## config.mk

```make
export PLATFORM = asap7
export DESIGN_NAME = ps2_keycode_rx
export DESIGN_NICKNAME = d
export VERILOG_FILES = /design/src/rtl/ps2_keycode_rx.sv
export SDC_FILE = /design/constraint.sdc
export NUM_CORES = 1
export LEC_CHECK = 0
export BUFFER_PORTS_ARGS = -buffer_cell BUFx2_ASAP7_75t_R
export CORE_ASPECT_RATIO = 1.75
export CORE_MARGIN = 1
export CORE_UTILIZATION = 30
export CORNER = BC
export DETAILED_ROUTE_END_ITERATION = 16
export PLACE_DENSITY = 0.5
export SLEW_MARGIN = 5
export SYNTH_ARGS = -nofsm -noshare
export SYNTH_HDL_FRONTEND = slang
export SYNTH_SLANG_ARGS = --single-unit
```

## constraint.sdc

```tcl
# times in ps, capacitances in fF
create_clock -name clk -period 680 [get_ports clk]
set_input_delay 68 -clock clk [delete_from_list [all_inputs] [get_ports clk]]
set_output_delay 68 -clock clk [all_outputs]
set_load 5 [all_outputs]
```

## src/rtl/ps2_keycode_rx.sv

```systemverilog
// PS/2 device-to-host keycode receiver.
// Conditions the raw PS/2 pins, deserialises 11-bit frames and keeps a
// two-byte history {previous byte, newest byte} for the key decoder.
module ps2_keycode_rx #(
  parameter int FILTER_LEN     = 4,
  parameter int TIMEOUT_CYCLES = 130_000
) (
  input  logic        clk,
  input  logic        rst_n,
  input  logic        ps2_clk,
  input  logic        ps2_data,
  output logic [15:0] keycode,
  output logic        keycode_valid,
  output logic        frame_err,
  output logic        rx_busy
);

  localparam int FW = $clog2(FILTER_LEN) + 1;
  localparam int TW = $clog2(TIMEOUT_CYCLES + 1);
  localparam logic [FW-1:0] FILT_LAST = FW'(FILTER_LEN - 1);
  localparam logic [TW-1:0] TMO_MAX   = TW'(TIMEOUT_CYCLES);

  typedef enum logic [1:0] {
    IDLE,
    DATA,
    PARITY,
    STOP
  } state_t;

  // Input conditioning signals
  logic          clk_meta;
  logic          clk_sync;
  logic          data_meta;
  logic          data_sync;
  logic          clk_filt;
  logic          clk_filt_d;
  logic [FW-1:0] filt_cnt;
  logic          fall;

  // Frame assembly state
  state_t        state;
  state_t        state_n;
  logic [2:0]    bit_cnt;
  logic [2:0]    bit_cnt_n;
  logic [7:0]    shift_byte;
  logic [7:0]    shift_byte_n;
  logic          par_ok;
  logic          par_ok_n;
  logic [TW-1:0] idle_cnt;
  logic          timeout;

  // Registered output next values
  logic [15:0]   keycode_n;
  logic          keycode_valid_n;
  logic          frame_err_n;

  // Two-flop synchronisers; the PS/2 lines idle high so they reset to 1
  always_ff @(posedge clk) begin
    if (!rst_n) begin
      clk_meta  <= 1'b1;
      clk_sync  <= 1'b1;
      data_meta <= 1'b1;
      data_sync <= 1'b1;
    end else begin
      clk_meta  <= ps2_clk;
      clk_sync  <= clk_meta;
      data_meta <= ps2_data;
      data_sync <= data_meta;
    end
  end

  // Glitch filter: the filtered clock only follows after FILTER_LEN
  // consecutive synced samples disagree with it; any agreeing sample restarts the run
  always_ff @(posedge clk) begin
    if (!rst_n) begin
      clk_filt <= 1'b1;
      filt_cnt <= '0;
    end else if (clk_sync == clk_filt) begin
      filt_cnt <= '0;
    end else if (filt_cnt == FILT_LAST) begin
      clk_filt <= clk_sync;
      filt_cnt <= '0;
    end else begin
      filt_cnt <= filt_cnt + FW'(1);
    end
  end

  // Delayed copy of the filtered clock used for falling-edge detection
  always_ff @(posedge clk) begin
    if (!rst_n) begin
      clk_filt_d <= 1'b1;
    end else begin
      clk_filt_d <= clk_filt;
    end
  end

  assign fall = clk_filt_d & ~clk_filt;

  // Inactivity counter: cleared on every edge and while idle, saturates at the limit
  always_ff @(posedge clk) begin
    if (!rst_n) begin
      idle_cnt <= '0;
    end else if ((state == IDLE) || fall) begin
      idle_cnt <= '0;
    end else if (idle_cnt != TMO_MAX) begin
      idle_cnt <= idle_cnt + TW'(1);
    end
  end

  // A stalled frame is abandoned once the limit is reached without a new edge
  assign timeout = (state != IDLE) && !fall && (idle_cnt == TMO_MAX);

  // FSM state and frame registers
  always_ff @(posedge clk) begin
    if (!rst_n) begin
      state         <= IDLE;
      bit_cnt       <= '0;
      shift_byte    <= '0;
      par_ok        <= 1'b0;
      keycode       <= '0;
      keycode_valid <= 1'b0;
      frame_err     <= 1'b0;
    end else begin
      state         <= state_n;
      bit_cnt       <= bit_cnt_n;
      shift_byte    <= shift_byte_n;
      par_ok        <= par_ok_n;
      keycode       <= keycode_n;
      keycode_valid <= keycode_valid_n;
      frame_err     <= frame_err_n;
    end
  end

  // Next-state logic: one step per detected falling edge, plus the timeout escape
  always_comb begin
    state_n         = state;
    bit_cnt_n       = bit_cnt;
    shift_byte_n    = shift_byte;
    par_ok_n        = par_ok;
    keycode_n       = keycode;
    keycode_valid_n = 1'b0;
    frame_err_n     = 1'b0;

    if (timeout) begin
      state_n     = IDLE;
      frame_err_n = 1'b1;
    end else if (fall) begin
      unique case (state)
        IDLE: begin
          // A high data bit here is line noise, not a start bit
          if (!data_sync) begin
            state_n   = DATA;
            bit_cnt_n = '0;
          end
        end
        DATA: begin
          // LSB arrives first, so shift in from the top
          shift_byte_n = {data_sync, shift_byte[7:1]};
          bit_cnt_n    = bit_cnt + 3'd1;
          if (bit_cnt == 3'd7) begin
            state_n = PARITY;
          end
        end
        PARITY: begin
          par_ok_n = ^{shift_byte, data_sync};
          state_n  = STOP;
        end
        STOP: begin
          if (data_sync && par_ok) begin
            keycode_n       = {keycode[7:0], shift_byte};
            keycode_valid_n = 1'b1;
          end else begin
            frame_err_n = 1'b1;
          end
          state_n = IDLE;
        end
        default: begin
          state_n = IDLE;
        end
      endcase
    end
  end

  assign rx_busy = (state != IDLE);

endmodule

```

==> Word-level counts from Yosys, hierarchy flattened <==
Index checks and enable logic that the tools add are counted.
{ "totals": {"output_inout_bits": 19, "elab_cells": 64, "in_bits": 4, "regBits": 58} }
{ "op_classes": {"n_eq_ne": 10, "add_sub_neg": 3, "reduce_logical": 19, "muxes": 10, "bitwise": 7} }
{ "op_table": {"columns": ["operator", "count"], "rows": [
  ["adder 17 x 1 -> 17 bit (second input constant)", 1],
  ["equality test 17 bit (second input constant)", 1],
  ["!= test 17 bit (second input constant)", 1],
  ["AND reduction 3 bit", 3],
  ["parity 9 bit", 1],
  ["one-hot mux 2 bit (4 select lines)", 1],
  ["AND reduction 4 bit", 2],
  ["adder 3 x 1 -> 3 bit (second input constant)", 2],
  ["NOT 1 bit", 6],
  ["one-hot mux 3 bit (2 select lines)", 1],
  ["two-way mux 1 bit", 5],
  ["equality test 2 bit (second input constant)", 2],
  ["two-way mux 2 bit", 2],
  ["!= test 2 bit (second input constant)", 2],
  ["nonzero test 2 bit", 2],
  ["OR reduction 2 bit", 2],
  ["OR reduction 4 bit", 1],
  ["equality test 3 x 2 -> 1 bit (second input constant)", 1],
  ["equality test 3 bit (second input constant)", 1],
  ["logical AND 1 bit", 3],
  ["two-way mux 3 bit", 1],
  ["OR reduction 3 bit", 1],
  ["equality test 2 x 1 -> 1 bit (second input constant)", 1],
  ["logical NOT 2 bit", 1],
  ["other kinds (5)", 5]
]} }

==> Longest topological paths before layout <==
Gate-level depths: netlist of run 1.
{ "depth": {"word_depth": 7, "ltp_mapped": 7, "depth_no_buf": 5} }

==> Worst setup path before layout of run 1 <==
OpenSTA, ideal clock, no wires.
{ "synth_path": {"path_kind": "reg-to-reg", "startpoint": "register idle_cnt[0]", "endpoint": "register idle_cnt[16]", "setup_slack_ps": 449.6, "n_path_buf": 0, "t_required_ps": 665.1, "period_less_slack_ps": 230.4, "arrival_time_ps": 215.4, "path_stages_with_launch": 6, "setup_ps": 14.9, "path_cell_list": "DFFHQNx1 OR5x2 OR5x2 OR5x1 XOR2x2 AND2x4"} }
{ "synth_between": {"elab_chain_len": 1} }
{ "synth_rtl": {"columns": ["element", "line", "rtl"], "rows": [
  ["from (decl)", "49", "logic [TW-1:0] idle_cnt;"],
  ["from (signal assigned)", "106", "idle_cnt <= idle_cnt + TW'(1);"],
  ["adder 17 x 1 -> 17 bit or != test 17 bit (tied branches)", "106, 105", null]
]} }
Several ways; a longest one is shown, not always the timed one.
A chain may end at the register's enable or synchronous reset.

==> Worst setup path after layout of run 1 <==
{ "layout_path": {"startpoint": "register clk_filt", "endpoint": "register keycode[5]"} }
{ "layout_between": {"elab_chain_len": 7} }
{ "layout_rtl": {"columns": ["element", "line", "rtl"], "rows": [
  ["from (decl)", "35", "logic clk_filt;"],
  ["from (signal assigned)", "81", "clk_filt <= clk_sync;"],
  ["NOT 1 bit *", "97", "assign fall = clk_filt_d & ~clk_filt;"],
  ["bitwise AND 1 bit *", "97", null],
  ["logical NOT 1 bit", "111", "assign timeout = (state != IDLE) && !fall && (idle_cnt == TMO_MAX);"],
  ["logical AND 1 bit (2 in series)", "111", null],
  ["NOT 1 bit (no line)", null, null],
  ["AND reduction 4 bit (no line) *", null, null],
  ["to (signal assigned)", "128", "keycode <= keycode_n;"],
  ["to (decl)", "12", "output logic [15:0] keycode,"]
]} }
Mark *: on every way between the ends. The rest lies on a longest branch, timed or not.

==> impl_results.md, run 1 <==
- Top_reg_cell synth: DFFHQNx1
- Ports: 23
- Post-synth cell types: 26
- CTS buffer count: 9
- Initial DRT Pass Iterations: 3
- Worst hold endpoint: data_sync
- Via density: 5.42
- Core box area: 117 µm²
- R2R cell count: 4
- Worst reg2reg startpoint: clk_filt
- Register area share after synthesis: 47.3%
- WHS Path Cells: 1
- Most frequent CP cell: NAND2x1
- Gate Count Post-Synth: 263
- Standard-cell row count: 53
- Filler cell count: 573
- Clk_skew: 2.76 ps
- Clk slew on worst S/H paths: 16 ps
- VDD IR max: 0.996 mV
- Area contributors post-synth: DFFHQNx1, NAND2x1, OA211x2, INVx1, AND3x1
- IO buf count: 22
- Die X: 10.3 µm
- Critical path's slowest cell: OR5x1
- Post-layout min period: 247 ps
- Max-Cap Viols: 0
- Die area: 168 µm²
- Final period utilization: 36.4%
- Storage cell area: 16.9 µm²
- Fin. max-slew vios: 0
- Total negative slack: 0 ps
- Routed WL per cell: 1.42 µm
- Cell Area, Synth: 35.7 µm²
- Flop-to-flop setup slack: 433 ps
- TritonCTS clock tree: done
- H-Tree Level Count: 3
- Area grow syn2layout: 16.0%
- Fin nets: 288
- DRC viols: 0
- # setup viols final: 0
- Gates resized, CTS repair: 0
- Fmax: 4050 MHz
- Crit Path Category: reg2reg
- Clock Latency Late Sink: 46 ps
- Post-synth ARST share: 0%
- Leakage: 25.7 nW
- Max incr delay on CP: 110 ps
- Largest net degree at the start of global routing: 37
- Diode count: 0
- Largest area contributor in the netlist: DFFHQNx1
- Antenna-violating nets left: 0
- Power per cell area: 5970 nW/µm²
- Root Driver: BUFx4
- Overall power: 0.248 mW
- WP data arrival: 285 ps
- Vias in the first global route: 2,181
- CP Cell Sequence: NAND2x1, OR5x1, NAND2x1, OA211x2
- Largest fanout on the critical path: 33
- Status: completed
- Remaining Overflow, GRT: 0
- Hold_buf cts: 0
- Final hold violations: 0
- Worst-Margin Slew: 200 ps
- Post-CTS setup buffer count: 0
- Drt initial violations: 50
- WP data required: 717 ps
- Initial core utilization: 30.4%
- DR vias: 2,142
- DP Wirelength: 392 µm
- Yosys warning count: 1
- CTS Sinks: 58
- Unrepaired setup endpoints after global routing: no
- Worst setup EP type: flop
- Setup crit start kind: flop
- Ratio of cells with drive above 1 in the final layout: 35.3%
- Top-area cell type share of the netlist area: 47.3%
- Detailed Route WL: 562 µm
- Maximum buffer depth of the clock tree: 2
- Die H: 16.4 µm
- Relative slew slack: 37.4%
- Hold Crit Start: data_meta
- Total track usage: 4.64%
- Yosys reg bits: 58
- Syn nets: 267
- Syn Area/Cell: 0.136 µm²
- R2r endpoint: keycode[5]
- Hold Path Class: reg2reg
- Multi-input gate area: 16.4 µm²
- First-pass GRT wire length: 959 µm
- RePlAce Congestion: 0.502
[per-layer routing]
layer	vias up	wire length, µm	GRT usage (%)
M1	910	-	-
M2	1149	214	8.61
M3	59	288	9.61
M4	24	34	1.80
M5	0	24	2.66
M6	0	0	0
M7	-	0	0
[sequential cells by signal, indices dropped and copies added, names as in the netlist]
signal,flops
clk_filt,1
shift_byte,8
clk_meta,1
clk_filt_d,1
frame_err,1
par_ok,1
keycode,16
bit_cnt,3
idle_cnt,17
keycode_valid,1
data_meta,1
state,2
clk_sync,1
filt_cnt,3
data_sync,1
[worst max-delay path by stage]
stage | from | end | slack (ps) | cells after the start
floorplan | idle_cnt[0] | idle_cnt[16] | 450 | 5
global placement | rst_n | idle_cnt[14] | 422 | 4
detailed placement | rst_n | idle_cnt[14] | 420 | 4
CTS | clk_filt | keycode[5] | 432 | 4
global route | clk_filt | keycode[4] | 417 | 4
finish | clk_filt | keycode[5] | 433 | 4
[placed cells by master (no fill, tap or decap)]
cell	synthesis	routed
OA21x2	1	1
OR3x1	10	10
NAND2x1	45	45
OR5x2	2	2
XOR2x2	6	6
BUFx4	0	9
OR4x1	4	4
NOR2x1	5	5
OR3x4	1	1
OAI21x1	5	5
AOI21x1	2	2
INVx3	0	3
XNOR2x2	8	8
BUFx12	0	3
DFFHQNx1	58	58
AND3x1	16	16
AND2x2	4	4
AO22x1	1	1
OA211x2	28	28
BUFx2	12	23
AO21x1	1	1
AND2x4	2	2
AND4x1	1	1
AND3x2	1	1
INVx1	36	36
OR2x2	7	7
OR5x1	3	3
OR4x2	2	2
OR2x4	2	2
[cells by family after synthesis]
group / count (synthesis) / share of synthesized area (%)
simple gates: 105 / 27.2
flops: 58 / 47.3
buf+inv: 48 / 6.85
compound gates: 38 / 12.3
xor+xnor: 14 / 6.28
[synthesized netlist by cell type (5+ instances only)]
cell type / n
XOR2x2: 6
OR3x1: 10
OA211x2: 28
XNOR2x2: 8
AND3x1: 16
OR2x2: 7
INVx1: 36
BUFx2: 12
NOR2x1: 5
NAND2x1: 45
OAI21x1: 5
DFFHQNx1: 58
[critical path: cells and delay by family, from the launching register on]
family	cells	cell delay, ps
AND/OR/NAND/NOR	3	156
flip-flops	1	53
AO/OA/AOI/OAI	1	23
[power by group]
group / switching [mW] / internal (mW) / leakage [nW]
logic: 0.00205 / 0.00152 / 14.8
registers: 0.000371 / 0.129 / 9.37
clock network: 0.0499 / 0.0651 / 1.56
[area by class of cell]
| class | instances | area share, % |
|---|---|---|
| Clock inverter | 3 | 0.527 |
| Tap cell | 106 | 7.45 |
| Sequential cell | 58 | 40.8 |
| Multi-Input combinational cell | 157 | 39.5 |
| Clock buffer | 13 | 4.08 |
| Timing Repair Buffer | 22 | 3.87 |
| Inverter | 36 | 3.80 |
[per-stage QoR]
stage                     setup WS, ps  utilization [%]  area [µm²]  hold slack, ps  std cells
final                              433             35.3        41.5            29.7        395
after detailed placement           420             33.7        39.6            30.9        379
after CTS                          432             35.3        41.5            29.9        395
after floorplan                    450                -        35.7            30.4        263
after global placement             422             33.7        39.6            30.6        379
after global routing               417             35.3        41.5            30.7        395
Note: power is estimated with default switching activity, not from simulation.
==> run 2, diff against run 1 <==
--- a/config.mk
+++ b/config.mk
@@ -11,7 +11,7 @@
 export CORE_UTILIZATION = 30
 export CORNER = BC
 export DETAILED_ROUTE_END_ITERATION = 16
-export PLACE_DENSITY = 0.5
+export PLACE_DENSITY = 0.51
 export SLEW_MARGIN = 5
 export SYNTH_ARGS = -nofsm -noshare
 export SYNTH_HDL_FRONTEND = slang
==> constraint.sdc (replaced) <==
# times in ps, capacitances in fF
create_clock -name clk -period 203 [get_ports clk]
set_input_delay 20.3 -clock clk [delete_from_list [all_inputs] [get_ports clk]]
set_output_delay 20.3 -clock clk [all_outputs]
set_load 5 [all_outputs]
==> impl_results.md, run 2 (synthesized netlist as in run 1, its figures left out) <==
- Status: finished, violations left
- Failing checks: setup timing
- Vias in the first global route: 2,223
- Initial core utilization: 30.4%
- Clk slew on worst S/H paths: 16 ps
- Largest net degree at the start of global routing: 36
- # setup viols final: 2
- Overall power: 0.915 mW
- Final period utilization: 101%
- VDD IR max: 5.14 mV
- Final setup margin: -1.30 ps
- Maximum buffer depth of the clock tree: 2
- Worst-Margin Slew: 63.9 ps
- Clock Latency Late Sink: 46 ps
- Fin. max-slew vios: 0
- DR vias: 2,228
- Leakage: 29.4 nW
- Max-Cap Viols: 0
- IO buf count: 22
- Unrepaired setup endpoints after global routing: yes
- Die area: 168 µm²
- Crit Path Category: reg2reg
- Largest regs: idle_cnt x17, keycode x16, shift_byte x8
- Standard-cell row count: 53
- Largest fanout on the critical path: 3
- Diode count: 0
- Root Driver: BUFx4
- Antenna-violating nets left: 0
- RePlAce Congestion: 0.514
- Fin nets: 309
- Setup Slack @ Placement: -6.81 ps
- Die H: 16.4 µm
- Filler cell count: 560
- Initial DRT Pass Iterations: 3
- Relative slew slack: 80.0%
- DP Wirelength: 397 µm
- Power per cell area: 20,800 nW/µm²
- TritonCTS clock tree: done
- First-pass GRT wire length: 960 µm
- Post-layout min period: 204 ps
- Final hold violations: 0
- Ports: 23
- CTS buffer count: 9
- DRC viols: 0
- Ratio of cells with drive above 1 in the final layout: 40.0%
- Total track usage: 4.59%
- Via density: 5.36
- Setup crit start kind: flop
- Flip-flop count of the largest register after layout: 17
- CTS Sinks: 58
- Remaining Overflow, GRT: 0
- WP data required: 241 ps
- Commonest cells after routing, fill and taps aside: DFFHQNx1, NAND2x1, INVx1
- Die X: 10.3 µm
- Worst setup EP type: flop
- Drt initial violations: 63
- Area grow syn2layout: 23.0%
- Hold Path Class: in2reg
- Clk_skew: 2.80 ps
- Register name with the most flops: idle_cnt
- WP data arrival: 243 ps
- Detailed Route WL: 574 µm
- Fmax: 4890 MHz
- H-Tree Level Count: 3
- Core box area: 117 µm²
- Commonest non-fill, non-tap cell in the layout: DFFHQNx1
- Routed WL per cell: 1.38 µm
-- run 2: changes by cell type in the layout (fill, tap and decap cells not counted), moves of 2 or more --
cell	delta
BUFx12	-2
BUFx2	+4
BUFx24	+2
BUFx3	+15
BUFx4f	+2
BUFx6f	+2
INVx3	-2
-- run 2: final timing paths --
check | startpoint | endpoint | slack [ps] | cells after the start
max reg2reg | idle_cnt[4] | idle_cnt[13] | -1 | 5
min reg2reg | data_meta | data_sync | 31 | 1
min | rst_n | bit_cnt[1] | 2 | 3
max | idle_cnt[4] | idle_cnt[13] | -1 | 5
-- run 2: final cells by class --
| type | instances | area [µm²] | area share (%) |
|---|---|---|---|
| clock inverter | 1 | 0.0729 | 0.166 |
| inverter | 36 | 1.57 | 3.58 |
| tap | 106 | 3.09 | 7.03 |
| sequential | 58 | 16.9 | 38.5 |
| timing repair buffer | 43 | 3.50 | 7.96 |
| multi-input combinational | 157 | 16.5 | 37.4 |
| clock buffer | 15 | 2.33 | 5.31 |
-- run 2: stage by stage --
stage | setup TNS (ps) | util [%] | area, µm² | instances | hold slack, ps
floorplan | -83.2 | - | 35.8 | 263 | 24.9
global placement | -16.7 | 34.9 | 41.0 | 395 | 30.7
detailed placement | -21.5 | 34.9 | 41.0 | 395 | 30.6
CTS | -1.56 | 37.2 | 43.7 | 415 | 2.04
global route | -15.7 | 37.4 | 44.0 | 416 | 1.89
finish | -1.61 | 37.4 | 44.0 | 416 | 1.91
-- run 2: layer usage --
layer,vias up,track usage (%),wire [µm]
M1,952,-,-
M2,1185,8.66,216
M3,73,9.52,304
M4,18,2.18,34
M5,0,2.04,18
M6,0,0,0
M7,-,0,0
-- run 2: timing repair --
action                                 in CTS  in global routing
setup endpoints to repair                   3                  4
endpoints found under the hold margin       2                  0
cloned                                      0                  0
resized for setup                           0                  2
setup buffers                               0                  1
hold buffers                                4                  0
pin swaps                                   1                  3
-- run 2: critical path: stages, from the launching register on --
cell	delay, ps
DFFHQNx1	39
OR5x2	41
OR5x2	44
OR4x2	34
XOR2x2	26
AND2x4	13
-- run 2: power by group --
part / leakage, nW / total (mW) / internal [mW] / switching, mW
logic: 17.9 / 0.0149 / 0.00713 / 0.00771
clock network: 2.09 / 0.469 / 0.301 / 0.167
registers: 9.42 / 0.432 / 0.431 / 0.000959
==> run 3, diff against run 2 <==
--- a/config.mk
+++ b/config.mk
@@ -8,10 +8,10 @@
 export BUFFER_PORTS_ARGS = -buffer_cell BUFx2_ASAP7_75t_R
 export CORE_ASPECT_RATIO = 1.75
 export CORE_MARGIN = 1
-export CORE_UTILIZATION = 30
+export CORE_UTILIZATION = 34
 export CORNER = BC
 export DETAILED_ROUTE_END_ITERATION = 16
-export PLACE_DENSITY = 0.51
+export PLACE_DENSITY = 0.56
 export SLEW_MARGIN = 5
 export SYNTH_ARGS = -nofsm -noshare
 export SYNTH_HDL_FRONTEND = slang
==> impl_results.md, run 3 (synthesized netlist as in run 1, its figures left out) <==
- Initial core utilization: 35.0%
- Ports: 23
- Root Driver: BUFx4
- Vias in the first global route: 2,155
- Largest net degree at the start of global routing: 36
- Initial DRT Pass Iterations: 4
- DRC viols: 0
- TritonCTS clock tree: done
- Register name with the most flops: idle_cnt
- Routed WL per cell: 1.33 µm
- Fin. max-slew vios: 0
- Clk_skew: 3.02 ps
- WP data arrival: 244 ps
- VDD IR max: 5.01 mV
- Area grow syn2layout: 23.3%
- Post-layout min period: 204 ps
- H-Tree Level Count: 3
- Overall power: 0.967 mW
- Final setup margin: -1.35 ps
- Hold Path Class: in2reg
- Setup crit start kind: flop
- IO buf count: 22
- Worst setup EP type: flop
- Failing checks: setup timing
- Final period utilization: 101%
- Standard-cell row count: 49
- Remaining Overflow, GRT: 0
- Crit Path Category: reg2reg
- # setup viols final: 2
- M4 WL: 24 µm
- Clk slew on worst S/H paths: 17 ps
- Die X: 9.75 µm
- DR vias: 2,197
- Relative slew slack: 80.2%
- Unrepaired setup endpoints after global routing: yes
- Diode count: 0
- Setup Slack @ Placement: -6.23 ps
- Fmax: 4890 MHz
- Power per cell area: 22,000 nW/µm²
- WP data required: 242 ps
- Ratio of cells with drive above 1 in the final layout: 40.0%
- Die H: 15.6 µm
- Clock Latency Late Sink: 46 ps
- Routed wl M3: 279 µm
- Leakage: 29.8 nW
- Max-Cap Viols: 0
- Flip-flop count of the largest register after layout: 17
- Status: finished, violations left
- Core box area: 102 µm²
- Via density: 5.38
- Die area: 152 µm²
- Antenna-violating nets left: 0
- CTS Sinks: 58
- Detailed Route WL: 542 µm
- RePlAce Congestion: 0.510
- Largest regs: idle_cnt x17, keycode x16, shift_byte x8
- Commonest cells after routing, fill and taps aside: DFFHQNx1, NAND2x1, INVx1
- Drt initial violations: 50
- First-pass GRT wire length: 924 µm
- CTS buffer count: 9
- Largest fanout on the critical path: 3
- Worst-Margin Slew: 63.4 ps
- Maximum buffer depth of the clock tree: 2
- DP Wirelength: 378 µm
- M2 WL: 217 µm
- Filler cell count: 514
- Total track usage: 4.78%
- Fin nets: 309
- Final hold violations: 0
- Commonest non-fill, non-tap cell in the layout: DFFHQNx1
## run 3: changes by cell type in the layout (fill, tap and decap cells not counted)
cell	delta
BUFx2	-1
BUFx4f	-2
BUFx3	-1
INVx6	+1
BUFx6f	+1
BUFx12	+2
## run 3: layout make-up
cell class / instances / area [µm²] / area share, %
Inverter: 36 / 1.57 / 3.57
Multi-Input combinational cell: 157 / 16.5 / 37.4
Clock buffer: 14 / 2.49 / 5.66
Timing Repair Buffer: 43 / 3.56 / 8.07
Sequential cell: 58 / 16.9 / 38.4
Tap cell: 98 / 2.86 / 6.49
Clock inverter: 2 / 0.190 / 0.430
## run 3: worst max-delay path, stage by stage, from the launching register on
cell      delay [ps]
DFFHQNx1          39
OR5x2             40
OR5x2             43
OR4x2             34
XOR2x2            26
AND2x4            13
## run 3: through the flow
step	hold slack, ps	util (%)	setup TNS [ps]	cells	instance area (µm²)
after global placement	30.6	40.0	-15.3	387	40.9
after CTS	1.33	42.9	-2.44	407	43.8
after floorplan	24.9	-	-83.2	263	35.8
after detailed placement	30.8	40.0	-20.8	387	40.9
final	0.902	43.1	-1.78	408	44.1
after global routing	1.93	43.1	-13.6	408	44.1
## run 3: path summary, 6_finish.rpt
check / startpoint / cells past startpoint / end / slack [ps]
worst max-delay path: idle_cnt[3] / 5 / idle_cnt[13] / -1
worst min-delay path: rst_n / 3 / bit_cnt[1] / 0.9
worst max register to register: idle_cnt[3] / 5 / idle_cnt[13] / -1
worst min register to register: data_meta / 1 / data_sync / 30
## run 3: power by group
part	leakage, nW	switching, mW	internal, mW
logic	18.0	0.00769	0.00713
clock network	2.43	0.179	0.342
registers	9.42	0.000954	0.430
total	29.8	0.187	0.780
## run 3: per-layer routing
metal / part of all wire [%] / track usage, %
M7: 0 / 0
M6: 0 / 0
M5: 3.7 / 2.71
M4: 4.4 / 1.61
M3: 51 / 9.64
M2: 40 / 9.38
## run 3: repair_timing
action | CTS | global route
pin swaps | 1 | 1
gates resized for setup | 0 | 2
endpoints found under the setup margin | 4 | 4
setup buffers | 0 | 1
hold buffers | 4 | 0
hold endpoints to repair | 2 | 0
